**src/rtl/mem_port_arbiter.sv**
```systemverilog
// N-channel request latch, arbiter and byte-serial RAM port sequencer.
// Reads are drained through a latency pipe; flush aborts reads only.
module mem_port_arbiter #(
    parameter  int NCH       = 3,
    parameter  int ADR_W     = 17,
    parameter  int DAT_W     = 32,
    parameter  int RD_LAT    = 1,
    parameter  int PRIO_MODE = 0,
    localparam int NB        = DAT_W / 8,
    localparam int LEN_W     = $clog2(NB) + 1,
    localparam int CH_W      = (NCH > 1) ? $clog2(NCH) : 1
) (
    input  logic                   clk,
    input  logic                   rst,
    input  logic [NCH-1:0]         req_i,
    input  logic [NCH-1:0]         rw_i,
    input  logic [NCH*LEN_W-1:0]   len_i,
    input  logic [NCH*ADR_W-1:0]   adr_i,
    input  logic [NCH*DAT_W-1:0]   wdat_i,
    input  logic                   flush_i,
    output logic [NCH-1:0]         done_o,
    output logic [NCH*DAT_W-1:0]   rdat_o,
    output logic                   busy_o,
    output logic [ADR_W-1:0]       ram_adr_o,
    output logic [7:0]             ram_dat_o,
    output logic                   ram_rwen_o,
    input  logic [7:0]             ram_dat_i
);

    typedef enum logic [1:0] {
        S_IDLE  = 2'd0,
        S_XFER  = 2'd1,
        S_DRAIN = 2'd2
    } state_t;

    state_t r_state;
    state_t w_state_nxt;

    logic [NCH-1:0]       r_pend;
    logic [NCH-1:0]       r_rw;
    logic [NCH-1:0]       r_done;
    logic [LEN_W-1:0]     r_len  [NCH];
    logic [ADR_W-1:0]     r_adr  [NCH];
    logic [DAT_W-1:0]     r_wdat [NCH];
    logic [NCH*DAT_W-1:0] r_rdat;
    logic [CH_W-1:0]      r_cur;
    logic [CH_W-1:0]      r_last;
    logic [LEN_W-1:0]     r_k;
    logic [LEN_W-1:0]     r_cap;
    logic [DAT_W-1:0]     r_buf;
    logic [RD_LAT-1:0]    r_vpipe;

    logic [NCH-1:0]       w_pend_eff;
    logic [NCH-1:0]       w_active;
    logic [LEN_W-1:0]     w_len_in [NCH];
    logic                 w_grant_any;
    logic [CH_W-1:0]      w_grant_ch;
    logic                 w_cur_rw;
    logic [LEN_W-1:0]     w_cur_len;
    logic [ADR_W-1:0]     w_cur_adr;
    logic [DAT_W-1:0]     w_cur_wdat;
    logic                 w_busy;
    logic                 w_last_beat;
    logic                 w_abort;
    logic                 w_issue;
    logic                 w_cap;
    logic                 w_cap_last;
    logic [DAT_W-1:0]     w_buf_nxt;

    for (genvar g = 0; g < NCH; g++) begin : g_ch
        logic [LEN_W-1:0] w_raw;
        assign w_raw = len_i[g*LEN_W +: LEN_W];
        assign w_len_in[g] = (w_raw == '0 || w_raw > LEN_W'(NB))
                           ? LEN_W'(NB) : w_raw;
        assign w_active[g] = w_busy && (r_cur == CH_W'(g));
    end

    assign w_busy      = (r_state != S_IDLE);
    assign w_cur_rw    = r_rw[r_cur];
    assign w_cur_len   = r_len[r_cur];
    assign w_cur_adr   = r_adr[r_cur];
    assign w_cur_wdat  = r_wdat[r_cur];
    assign w_pend_eff  = flush_i ? (r_pend & r_rw) : r_pend;
    assign w_last_beat = (r_k == w_cur_len - 1'b1);
    assign w_abort     = flush_i && w_busy && !w_cur_rw;
    assign w_issue     = (r_state == S_XFER) && !w_cur_rw && !w_abort;
    assign w_cap       = r_vpipe[RD_LAT-1];
    assign w_cap_last  = w_cap && (r_cap == w_cur_len - 1'b1);
    assign w_buf_nxt   = r_buf | (DAT_W'(ram_dat_i) << {r_cap, 3'b000});

    always_comb begin
        w_grant_any = 1'b0;
        w_grant_ch  = '0;
        if (PRIO_MODE != 0) begin
            for (int i = NCH - 1; i >= 0; i--) begin
                if (w_pend_eff[i]) begin
                    w_grant_any = 1'b1;
                    w_grant_ch  = CH_W'(i);
                end
            end
        end else begin
            // Walk backwards so the nearest channel after r_last wins.
            for (int i = NCH; i >= 1; i--) begin
                if (w_pend_eff[(int'(r_last) + i) % NCH]) begin
                    w_grant_any = 1'b1;
                    w_grant_ch  = CH_W'((int'(r_last) + i) % NCH);
                end
            end
        end
    end

    always_comb begin
        w_state_nxt = r_state;
        case (r_state)
            S_IDLE: begin
                if (w_grant_any) w_state_nxt = S_XFER;
            end
            S_XFER: begin
                if (w_abort)
                    w_state_nxt = S_IDLE;
                else if (w_last_beat)
                    w_state_nxt = w_cur_rw ? S_IDLE : S_DRAIN;
            end
            S_DRAIN: begin
                if (w_abort || w_cap_last) w_state_nxt = S_IDLE;
            end
            default: w_state_nxt = S_IDLE;
        endcase
    end

    always_ff @(posedge clk or posedge rst) begin
        if (rst) r_state <= S_IDLE;
        else     r_state <= w_state_nxt;
    end

    always_ff @(posedge clk or posedge rst) begin
        if (rst) begin
            r_pend  <= '0;
            r_rw    <= '0;
            r_done  <= '0;
            r_rdat  <= '0;
            r_cur   <= '0;
            r_last  <= CH_W'(NCH - 1);
            r_k     <= '0;
            r_cap   <= '0;
            r_buf   <= '0;
            r_vpipe <= '0;
            for (int c = 0; c < NCH; c++) begin
                r_len[c]  <= '0;
                r_adr[c]  <= '0;
                r_wdat[c] <= '0;
            end
        end else begin
            r_done <= '0;
            for (int c = 0; c < NCH; c++) begin
                if (req_i[c] && !r_pend[c] && !w_active[c] &&
                    !(flush_i && !rw_i[c])) begin
                    r_pend[c] <= 1'b1;
                    r_rw[c]   <= rw_i[c];
                    r_len[c]  <= w_len_in[c];
                    r_adr[c]  <= adr_i[c*ADR_W +: ADR_W];
                    r_wdat[c] <= wdat_i[c*DAT_W +: DAT_W];
                end else if ((flush_i && !r_rw[c]) ||
                             (r_state == S_IDLE && w_grant_any &&
                              w_grant_ch == CH_W'(c))) begin
                    r_pend[c] <= 1'b0;
                end
            end
            case (r_state)
                S_IDLE: begin
                    if (w_grant_any) begin
                        r_cur   <= w_grant_ch;
                        r_last  <= w_grant_ch;
                        r_k     <= '0;
                        r_cap   <= '0;
                        r_buf   <= '0;
                        r_vpipe <= '0;
                    end
                end
                default: begin
                    if (r_state == S_XFER) r_k <= r_k + 1'b1;
                    // Each issued read beat surfaces RD_LAT cycles later.
                    if (w_abort) r_vpipe <= '0;
                    else r_vpipe <= (r_vpipe << 1) | RD_LAT'(w_issue);
                    if (w_cap) begin
                        r_buf <= w_buf_nxt;
                        r_cap <= r_cap + 1'b1;
                    end
                    if (r_state == S_XFER && w_cur_rw && w_last_beat)
                        r_done[r_cur] <= 1'b1;
                    if (r_state == S_DRAIN && w_cap_last && !w_abort) begin
                        r_done[r_cur] <= 1'b1;
                        r_rdat[int'(r_cur)*DAT_W +: DAT_W] <= w_buf_nxt;
                    end
                end
            endcase
        end
    end

    assign done_o     = r_done;
    assign rdat_o     = r_rdat;
    assign busy_o     = w_busy;
    assign ram_rwen_o = (r_state == S_XFER) && w_cur_rw;
    assign ram_adr_o  = (r_state == S_XFER) ? w_cur_adr + ADR_W'(r_k) : '0;
    assign ram_dat_o  = ram_rwen_o ? w_cur_wdat[{r_k, 3'b000} +: 8] : 8'h00;

endmodule

```
**config.mk**
```make
export PLATFORM = ihp-sg13g2
export DESIGN_NAME = mem_port_arbiter
export DESIGN_NICKNAME = d
export VERILOG_FILES = /design/src/rtl/mem_port_arbiter.sv
export SDC_FILE = /design/constraint.sdc
export NUM_CORES = 1
export LEC_CHECK = 0
export BUFFER_PORTS_ARGS = -buffer_cell sg13g2_buf_4
export CORE_AREA = 18 18 225 228
export CTS_BUF_LIST = sg13g2_buf_16
export CTS_CLUSTER_SIZE = 5
export DETAILED_ROUTE_END_ITERATION = 16
export DIE_AREA = 0 0 243 246
export PLACE_DENSITY_LB_ADDON = 0.05
export SLEW_MARGIN = 5
export SYNTH_ARGS = -nofsm -noshare
export SYNTH_HDL_FRONTEND = slang
export SYNTH_SLANG_ARGS = --single-unit
```
**constraint.sdc**
```tcl
create_clock -name clk -period 12.25 [get_ports clk]
set_clock_uncertainty 0.2 [all_clocks]
set_input_delay 0.6125 -clock clk [delete_from_list [all_inputs] [get_ports clk]]
set_output_delay 0.6125 -clock clk [all_outputs]
set_load 0.01 [all_outputs]
```
==> results of run 1 <==
-- how the worst max path moves through the flow --
stage / end / cells after the start
global placement: ram_adr_o[14] / 11
CTS: ram_adr_o[15] / 11
finish: ram_adr_o[15] / 11
global route: ram_adr_o[15] / 11
detailed placement: ram_adr_o[15] / 11
floorplan: done_o[0] / 1
-- cell usage after synthesis (4+ instances only) --
master	count
mux2_1	308
dfrbpq_1	305
nor2_1	67
a22oi_1	56
buf_1	51
o21ai_1	48
a21o_1	38
nor2b_1	28
inv_1	22
a21oi_1	21
nand2b_1	15
buf_8	11
nand2_1	10
nor4_1	9
xor2_1	9
mux4_1	8
buf_2	7
nor3_1	7
and2_1	6
nand3_1	6
nand4_1	6
a221oi_1	5
buf_4	5
xnor2_1	5
buf_16	4
or2_1	4
-- per-layer routing --
metal   GRT usage, %  routed length (um)
Metal5             0                   0
Metal4        0.0502                 788
Metal3          20.1               25800
Metal2          27.4               27200
-- logic make-up (layout without fill, tap and decap cells) --
family / count (synthesis) / after routing / share of synthesized area (%)
XOR/XNOR: 14 / 14 / 0.801
multiplexers: 316 / 316 / 23.2
buffers and inverters: 101 / 531 / 4.23
AO/OA/AOI/OAI: 168 / 168 / 7.05
flip-flops: 305 / 305 / 58.9
AND/OR/NAND/NOR: 169 / 169 / 5.85
-- power breakdown --
part | internal [uW] | switching, uW | total, uW
Sequential | 1750 | 114 | 1870
Combinational | 504 | 453 | 957
Clock | 957 | 361 | 1320
-- state kept, by name, summed over array words and instances, names as in the netlist --
register and count:
rdat_o 96, done_o 3, r_cur 2, r_wdat 96, r_state 2, r_len 9, r_pend 3, r_vpipe 1
r_last 1, r_buf 32, r_cap 3, r_k 3, r_adr 51, r_rw 3
-- per-stage QoR --
stage / instances / power, uW / util (%) / hold slack, ns / area (sq um)
final: 1503 / 4140 / 77.8 / 0.0773 / 33400
after global routing: 1503 / 4290 / 77.8 / 0.0904 / 33400
after CTS: 1503 / 4140 / 77.8 / 0.0794 / 33400
after detailed placement: 1422 / 2820 / 69.2 / 0.0734 / 29700
after global placement: 1422 / 2800 / 69.2 / 0.0698 / 29700
after floorplan: 1073 / 2560 / - / 0.0607 / 25400
-- placed cells by master, fill, tap and decap left out, drive strengths merged --
master / Yosys / routed
a21o: 38 / 38
a21oi: 21 / 21
a221oi: 5 / 5
a22oi: 56 / 56
and2: 6 / 6
and3: 1 / 1
and4: 1 / 1
buf: 78 / 508
dfrbpq: 305 / 305
inv: 23 / 23
mux2: 308 / 308
mux4: 8 / 8
nand2: 10 / 10
nand2b: 15 / 15
nand3: 6 / 6
nand3b: 1 / 1
nand4: 6 / 6
nor2: 67 / 67
nor2b: 30 / 30
nor3: 8 / 8
nor4: 11 / 11
o21ai: 48 / 48
or2: 4 / 4
or3: 3 / 3
xnor2: 5 / 5
xor2: 9 / 9
-- tightest hold or removal path, cell delays in order, from the launching register on --
cell and delay [ns]:
dfrbpq_1 0.17, a21oi_1 0.04, nor2_1 0.03
-- area by class of cell --
| cell class | instances | share of cell area, % |
|---|---|---|
| clock buffers | 81 | 11.0 |
| flip-flops and latches | 305 | 44.8 |
| repair buffers | 427 | 15.8 |
| inverters | 23 | 0.381 |
| multi-input cells | 667 | 28.1 |
==> results.txt, run 1 <==
grt ovf: 0
Max Freq: 0.305 GHz
Fin. Hold Viols: 0
post-route setup TNS: 0 ns
LEAKAGE: 0.950 uW
Setup Fix Bufs, Post-CTS: 0
Startpoint Class: register
CTS Buf Count: 78
WP buf/inv: 4
Antenna Cells: 0
Slew headroom: 77.3%
Yosys top cell area share: 58.9%
# setup viols final: 0
Top Ports: 299
PortBufs: 298
Syn Inst Count: 1073
Seq. cell area: 14900 sq um
drt drc: 0
Well Taps: 0
status: finished with violations
Crit-path slowest cell: dfrbpq_1
final WL: 53700 um
antenna violations before repair: 0
Worst R2R Setup Slack: 9.35 ns
max-capacitance violation count: 0
Die Y-Extent: 246 um
Tot GR Track Use: 11.7%
Routed WL per cell: 35.7 um
CTS hold repair buffers: 0
sequential element share of the synthesized area: 58.9%
Setup crit end kind: output pin
Yosys top cell by area: dfrbpq_1
CTS tree: done
Worst-Margin Slew: 0.570 ns
CTS Buffer Depth: 3
Main synth FF type: dfrbpq_1
Hold Startpoint: r_buf[10]
R2R Path Start: r_cur[1]
FF+latch count, synth: 305
Max stage delay on crit path: 0.24 ns
Final Max Slew Viols: 0
Pre-Repair DR Iteration Count: 5
vias in the first global route: 10.6k
Synth Warn #: 1
Worst-Skew Late Latency: 0.31 ns
area grow syn2layout: 31.5%
Setup WS pre-CTS: 9.32 ns
Setup Crit Path Kind: register to output pin
H-tree levels: 4
max-fanout violation count: 1
IR drop worst, VDD: 2.86 mV
Reg2Reg Depth: 11
Worst Hold Depth: 2
Clock Sinks: 305
via count: 9620
CP arrival: 2.47 ns
worst-path cell chain: buf_1 > nor2b_2 > buf_1 > buf_1 > a22oi_1 > nor4_1 > nand3b_1 > nor4_1 > xor2_1 > nor2_1 > buf_4
CTS Root Buffer Type: buf_16
CP max FO: 8
Final nets: 1675
CTS clk-pin slew, worst paths: 0.02 ns
class of the worst hold path: register to register
Vias/cell: 6.40
Starting Density: 59.2%
Tmin final: 3.28 ns
Worst Setup SP: r_cur[1]
CP required: 11.44 ns
reg-to-reg critical path endpoint: rdat_o[24]
power density over the cells: 124 nW/um^2
top cells by area, synth: dfrbpq_1 59%, mux2_1 22%, a22oi_1 2.4%
Resized Gates After CTS: 0
largest net degree at the start of global routing: 17
die area: 59800 sq um
first-pass GRT wire length: 80700 um
Post-Syn Area per Cell: 23.7 sq um
Net Count, Synth: 1246
cell row count: 55
Top delay family on crit path: simple AND/OR/NAND/NOR gates
RSZ-0062 raised after global routing: no
final period utilization: 26.8%
core area: 42900 sq um
failing checks: fanout limit
placer congestion estimate: 0.568
Die Width: 243 um
final setup margin: 8.97 ns
Iter 0 DRT Violations: 461
share of cells above drive strength 1: 25.6%
post-DP HPWL: 42400 um
Post-Syn Area: 25400 sq um
area of the multi-input gates: 9370 sq um
critical path's most frequent cell: buf_1
Worst Hold End: r_buf[10]
fillers: 1491
number of distinct library cells after synthesis: 34
Detail Route Antenna Nets: 0
No activity file was read; power rests on OpenSTA's default activity.
==> inputs of run 2 (changes only) <==
Settings changed: ABC_AREA set to 1, CORE_AREA 18 18 225 228 to 18 18 241 244, DIE_AREA 0 0 243 246 to 0 0 259 262.
Clock period 12.25 ns to 2.94 ns, I/O delays scaled along.
==> run 2 against run 1 <==
  * The flow still finishes with violations (fanout limit)
  * Synthesized cell count up 23%
  * Cell count increased by 32%
  * Die area increased by 14%
  * Count of clock-buffer cells in the layout is the same
  * First-iteration DRC count rose by 50%
  * Worst setup slack lost 8.9 ns
  * Register-to-register slack worse by 8.9 ns
  * Critical path depth is 11 higher
  * Area after synthesis is 3.0% lower
  * Sequential power grew to 4.4 times the previous value
==> results.txt, run 2 <==
status: finished with violations
failing checks: fanout limit
max-capacitance violation count: 0
H-tree levels: 4
core area: 49700 sq um
grt ovf: 0
leading cell type by number of instances after synthesis: dfrbpq_1
share of cells above drive strength 1: 21.1%
Post-Syn Area per Cell: 18.6 sq um
WP buf/inv: 10
sequential element share of the synthesized area: 60.7%
vias in the first global route: 12.5k
Iter 0 DRT Violations: 690
FF+latch count, synth: 305
reg-to-reg critical path endpoint: rdat_o[3]
# placed instances: 1699
class of the worst hold path: primary input to async pin
Tot GR Track Use: 12.1%
antenna violations before repair: 0
Net Sw Frac: 24.1%
Well Taps: 0
commonest non-fill, non-tap cell in the layout: dfrbpq_1
Synth Warn #: 1
Setup Crit Path Kind: register to output pin
CTS Buffer Depth: 3
max-fanout violation count: 1
CP required: 2.59 ns
Pre-Repair DR Iteration Count: 5
Main synth FF type: dfrbpq_1
Slew headroom: 73.8%
CP max FO: 5
CTS Root Buffer Type: buf_16
Max Freq: 0.349 GHz
Yosys top cell by area: dfrbpq_1
RSZ-0062 raised after global routing: yes
Top delay family on crit path: simple AND/OR/NAND/NOR gates
via count: 12.1k
Die Y-Extent: 262 um
internal power: 13700 uW
final WL: 64200 um
IR drop worst, VDD: 12.7 mV
Setup crit end kind: output pin
Startpoint Class: register
Top Ports: 299
CTS clk-pin slew, worst paths: 0.02 ns
Clock Sinks: 305
Worst-Skew Late Latency: 0.31 ns
cell row count: 59
Clock power frac: 30.8%
Syn Inst Count: 1323
Worst R2R Setup Slack: 0.41 ns
Sw Pwr: 4340 uW
hold slack final: 0.0261 ns
power density over the cells: 498 nW/um^2
Comb pwr share: 23.8%
Detail Route Antenna Nets: 0
CTS tree: done
placer congestion estimate: 0.539
R2R Path Start: r_cur[0]
Final Max Slew Viols: 0
number of distinct library cells after synthesis: 29
Worst-Margin Slew: 0.656 ns
Pwr Total: 18100 uW
final period utilization: 97.4%
final setup margin: 0.0771 ns
top post-synthesis cells by count: 305 x dfrbpq_1, 193 x nor2_1, 185 x a21oi_1
largest net degree at the start of global routing: 17
post-DP HPWL: 47100 um
Flop pwr share: 45.5%
Max stage delay on crit path: 0.20 ns
Final nets: 2158
Crit-path slowest cell: dfrbpq_2
CTS Buf Count: 78
Fin. Hold Viols: 0
Vias/cell: 6.08
Post-Syn Area: 24600 sq um
top cells by area, synth: dfrbpq_1 61%, mux2_1 10%, a21oi_1 6.8%
CP arrival: 2.52 ns
Antenna Cells: 0
Starting Density: 49.6%
Die Width: 259 um
# setup viols final: 0
first-pass GRT wire length: 94200 um
LEAKAGE: 1.22 uW
Net Count, Synth: 1496
Routed WL per cell: 32.3 um
WP depth: 22
Tmin final: 2.86 ns
fin cells: 1986
Setup WS pre-CTS: 0.337 ns
die area: 67900 sq um
drt drc: 0
Reg2Reg Depth: 15
critical path's most frequent cell: buf_1
Yosys top cell area share: 60.7%
PortBufs: 298
worst-path cell chain: inv_2 > nand2_2 > buf_1 > nor2_1 > nor3_1 > nor2_1 > a21oi_2 > nand2_2 > nand4_1 > nor3_2 > nand3_1 > buf_1 > buf_1 > buf_1 > buf_1 > buf_1 > buf_1 > buf_1 > nor2_1 > nor2b_1 > nor3_2 > buf_4
most frequent cells in the layout: 303 x dfrbpq_1, 299 x buf_4, 192 x nor2_1, 185 x a21oi_1, 175 x buf_1
area grow syn2layout: 47.4%
## run 2: final cells by class
cell class | instances | area (sq um)
fill | 2032 | 13400
inverter | 85 | 479
multi-input combinational | 856 | 8660
clock buffer | 81 | 3670
timing repair buffer | 659 | 8530
sequential | 305 | 14900
## run 2: stage by stage
stage	TNS (ns)	area [sq um]	util (%)
2_1_floorplan	0	24600	-
3_5_place_dp	0	29500	59.5
6_report	0	36300	73.1
5_1_grt	-0.650	36300	73.1
3_3_place_gp	0	29500	59.5
4_1_cts	0	36000	72.4
## run 2: worst min-delay path, cell delays in order
cell and delay [ns]:
buf_4 0.06, inv_4 0.06, buf_4 0.14
## run 2: power by group through the flow
stage	clock network, uW	logic, uW	registers (uW)
6_report	5550	4290	8210
5_1_grt	5730	4680	8320
4_1_cts	5550	4190	8210
3_5_place_dp	0	4000	8230
3_3_place_gp	0	3940	8240
2_1_floorplan	0	2440	8100
## run 2: what timing repair did
| action | CTS | global route |
|---|---|---|
| hold buffers | 169 | 0 |
| setup buffers | 0 | 37 |
| endpoints found under the setup margin | 0 | 4 |
| gates resized for setup | 0 | 11 |
| hold endpoints to repair | 179 | 0 |
## run 2: per-layer routing
layer	global-route usage [%]	up-vias	wire length (um)
Metal2	30.3	5737	34700
Metal3	18.5	309	27200
Metal4	0.688	0	2310
Metal1	-	6025	-
Metal5	0	-	0
## run 2: how the worst max path moves through the flow
stage / to / startpoint
6_report: ram_adr_o[10] / r_cur[1]
5_1_grt: ram_adr_o[10] / r_cur[1]
3_3_place_gp: rdat_o[3] / r_cur[1]
3_5_place_dp: rdat_o[11] / r_cur[0]
2_1_floorplan: ram_adr_o[16] / r_cur[0]
4_1_cts: ram_adr_o[16] / r_cur[0]
## run 2: cells by family (layout without fill, tap and decap cells)
kind of cell	after synthesis	after routing	share of synthesized area, %
muxes	137	137	10.1
AOI/OAI and AO/OA	260	260	10.1
and+or+nand+nor	454	454	14.5
xor gates and xnor gates	5	5	0.295
buffers and inverters	162	825	4.28
DFF	305	305	60.7
==> inputs of run 3 (changes only) <==
Settings changed: CORE_AREA 18 18 241 244 to 18 18 231 234, DIE_AREA 0 0 259 262 to 0 0 249 252.
Clock period 2.94 ns to 2.8 ns, I/O delays scaled along.
==> run 3 against run 2 <==
  * Combinational power up 7.0%
  * Worst hold slack better by 0.028 ns
  * Global-route usage up 1.5 points
  * Non-clock buffer count down 12
  * Sequential power up 5.5%
  * Worst setup slack worse by 0.13 ns
  * Via count up 1.7%
  * Cell count down 0.60%
  * Critical path depth down 4
  * Register-to-register slack worse by 0.21 ns
  * The run ends with fanout limit, setup timing unresolved
==> results.txt, run 3 (synthesis gave the netlist of run 2 again) <==
Slew headroom: 76.6%
CTS Root Buffer Type: buf_16
LEAKAGE: 0.958 uW
Die Width: 249 um
post-DP HPWL: 45900 um
CTS clk-pin slew, worst paths: 0.02 ns
cell area after layout: 36300 sq um
Clock power frac: 30.5%
CP required: 2.46 ns
Antenna Cells: 0
CTS Buf Count: 78
Seq. cell area: 14900 sq um
area grow syn2layout: 47.3%
Die Y-Extent: 252 um
Setup crit end kind: output pin
Worst R2R Setup Slack: 0.20 ns
worst-path cell chain: buf_1 > nand3_1 > nand2_1 > nor2_1 > nor2_2 > a21oi_2 > nand2_2 > nand4_1 > buf_2 > nor3_2 > nand3_1 > nor3_2 > nand3_1 > buf_1 > nor2_1 > nor2b_1 > nor3_2 > buf_4
IR drop worst, VDD: 20.0 mV
R2R Path Start: r_cur[0]
WP buf/inv: 4
grt ovf: 0
Crit-path slowest cell: dfrbpq_2
class of the worst hold path: primary input to register
antenna violations before repair: 0
PortBufs: 298
Top Ports: 299
RSZ-0062 raised after global routing: yes
Tmin final: 2.85 ns
Final nets: 2146
final setup margin: -0.0544 ns
max-fanout violation count: 1
post-route setup TNS: -0.0614 ns
reg-to-reg critical path endpoint: rdat_o[12]
Vias/cell: 6.22
die area: 62700 sq um
Worst-Margin Slew: 0.586 ns
Clock Sinks: 305
largest net degree at the start of global routing: 17
CP arrival: 2.51 ns
Cell Area, Placed: 29600 sq um
vias in the first global route: 12.6k
status: finished with violations
power density over the cells: 526 nW/um^2
Comb pwr share: 24.1%
Flop pwr share: 45.4%
Iter 0 DRT Violations: 733
Worst-Skew Late Latency: 0.30 ns
Max stage delay on crit path: 0.22 ns
Top delay family on crit path: simple AND/OR/NAND/NOR gates
Sw Pwr: 4660 uW
area of the multi-input gates: 8660 sq um
H-tree levels: 4
Pwr Total: 19100 uW
max-capacitance violation count: 0
Setup Crit Path Kind: register to output pin
first-pass GRT wire length: 98000 um
Reg2Reg Depth: 16
Setup WS pre-CTS: 0.210 ns
failing checks: fanout limit, setup timing
fillers: 1521
core area: 45000 sq um
Final Max Slew Viols: 0
Worst Setup EP: ram_adr_o[14]
Pre-Repair DR Iteration Count: 5
placer congestion estimate: 0.556
# placed instances: 1697
WP depth: 18
# setup viols final: 2
Max Freq: 0.350 GHz
final period utilization: 102%
share of cells above drive strength 1: 21.6%
Startpoint Class: register
CTS Buffer Depth: 3
Worst Setup SP: r_cur[0]
final WL: 66300 um
commonest non-fill, non-tap cell in the layout: dfrbpq_1
Well Taps: 0
CP max FO: 6
Starting Density: 54.7%
internal power: 14400 uW
Net Sw Frac: 24.4%
Routed WL per cell: 33.6 um
Detail Route Antenna Nets: 0
drt drc: 0
CTS tree: done
most frequent cells in the layout: 303 x dfrbpq_1, 299 x buf_4, 189 x nor2_1, 185 x a21oi_1, 171 x dlygate4sd3_1
Tot GR Track Use: 13.6%
Fin. Hold Viols: 0
cell row count: 56
fin cells: 1974
via count: 12.3k
run 3: changes by cell type in the layout (fill, tap and decap cells not counted), sizes merged:
cell / delta
dlygate4sd3: +2
buf: -14
run 3: what timing repair did:
action	4_1_cts	5_1_grt
endpoints found under the hold margin	193	0
setup buffers	3	22
gates resized for setup	0	18
pin swaps	2	14
hold buffers	171	0
endpoints found under the setup margin	3	58
run 3: stage by stage:
step / util, % / hold WS, ns
2_1_floorplan: - / 0.0541
3_3_place_gp: 65.7 / 0.0825
3_5_place_dp: 65.7 / 0.0857
4_1_cts: 80.1 / 0.0285
5_1_grt: 80.6 / 0.0462
6_report: 80.6 / 0.0546
run 3: final cells by class:
class,instances,share of cell area (%)
timing repair buffer,647,23.5
clock buffer,81,10.1
inverter,85,1.33
multi-input combinational,856,23.9
sequential,305,41.2
run 3: worst min-delay path: stages:
cell     delay (ns)
buf_4          0.06
nand2_1        0.04
a21oi_1        0.03
o21ai_1        0.17
o21ai_1        0.07
run 3: metal layers:
layer / GRT usage, % / wire, um
Metal5: 0 / 33
Metal4: 0.510 / 2360
Metal3: 19.7 / 27000
Metal2: 35.7 / 36900
run 3: worst min path at each step:
stage          depth (start not counted)          to         start  slack (ns)
2_1_floorplan                          2   r_adr[10]     adr_i[44]        0.05
3_3_place_gp                           2   r_adr[15]     r_adr[15]        0.08
3_5_place_dp                           2   r_adr[26]     r_adr[26]        0.09
4_1_cts                                5   r_pend[1]      req_i[1]        0.03
5_1_grt                                3  rdat_o[12]  ram_dat_i[4]        0.05
6_report                               5   r_pend[1]      req_i[1]        0.05
run 3: power groups by stage:
stage	Combinational [uW]	Sequential (uW)	Clock [uW]
global placement	4070	8640	0
finish	4590	8660	5810
global route	4960	8770	6000
floorplan	2570	8500	0
CTS	4380	8630	5790
detailed placement	4150	8660	0
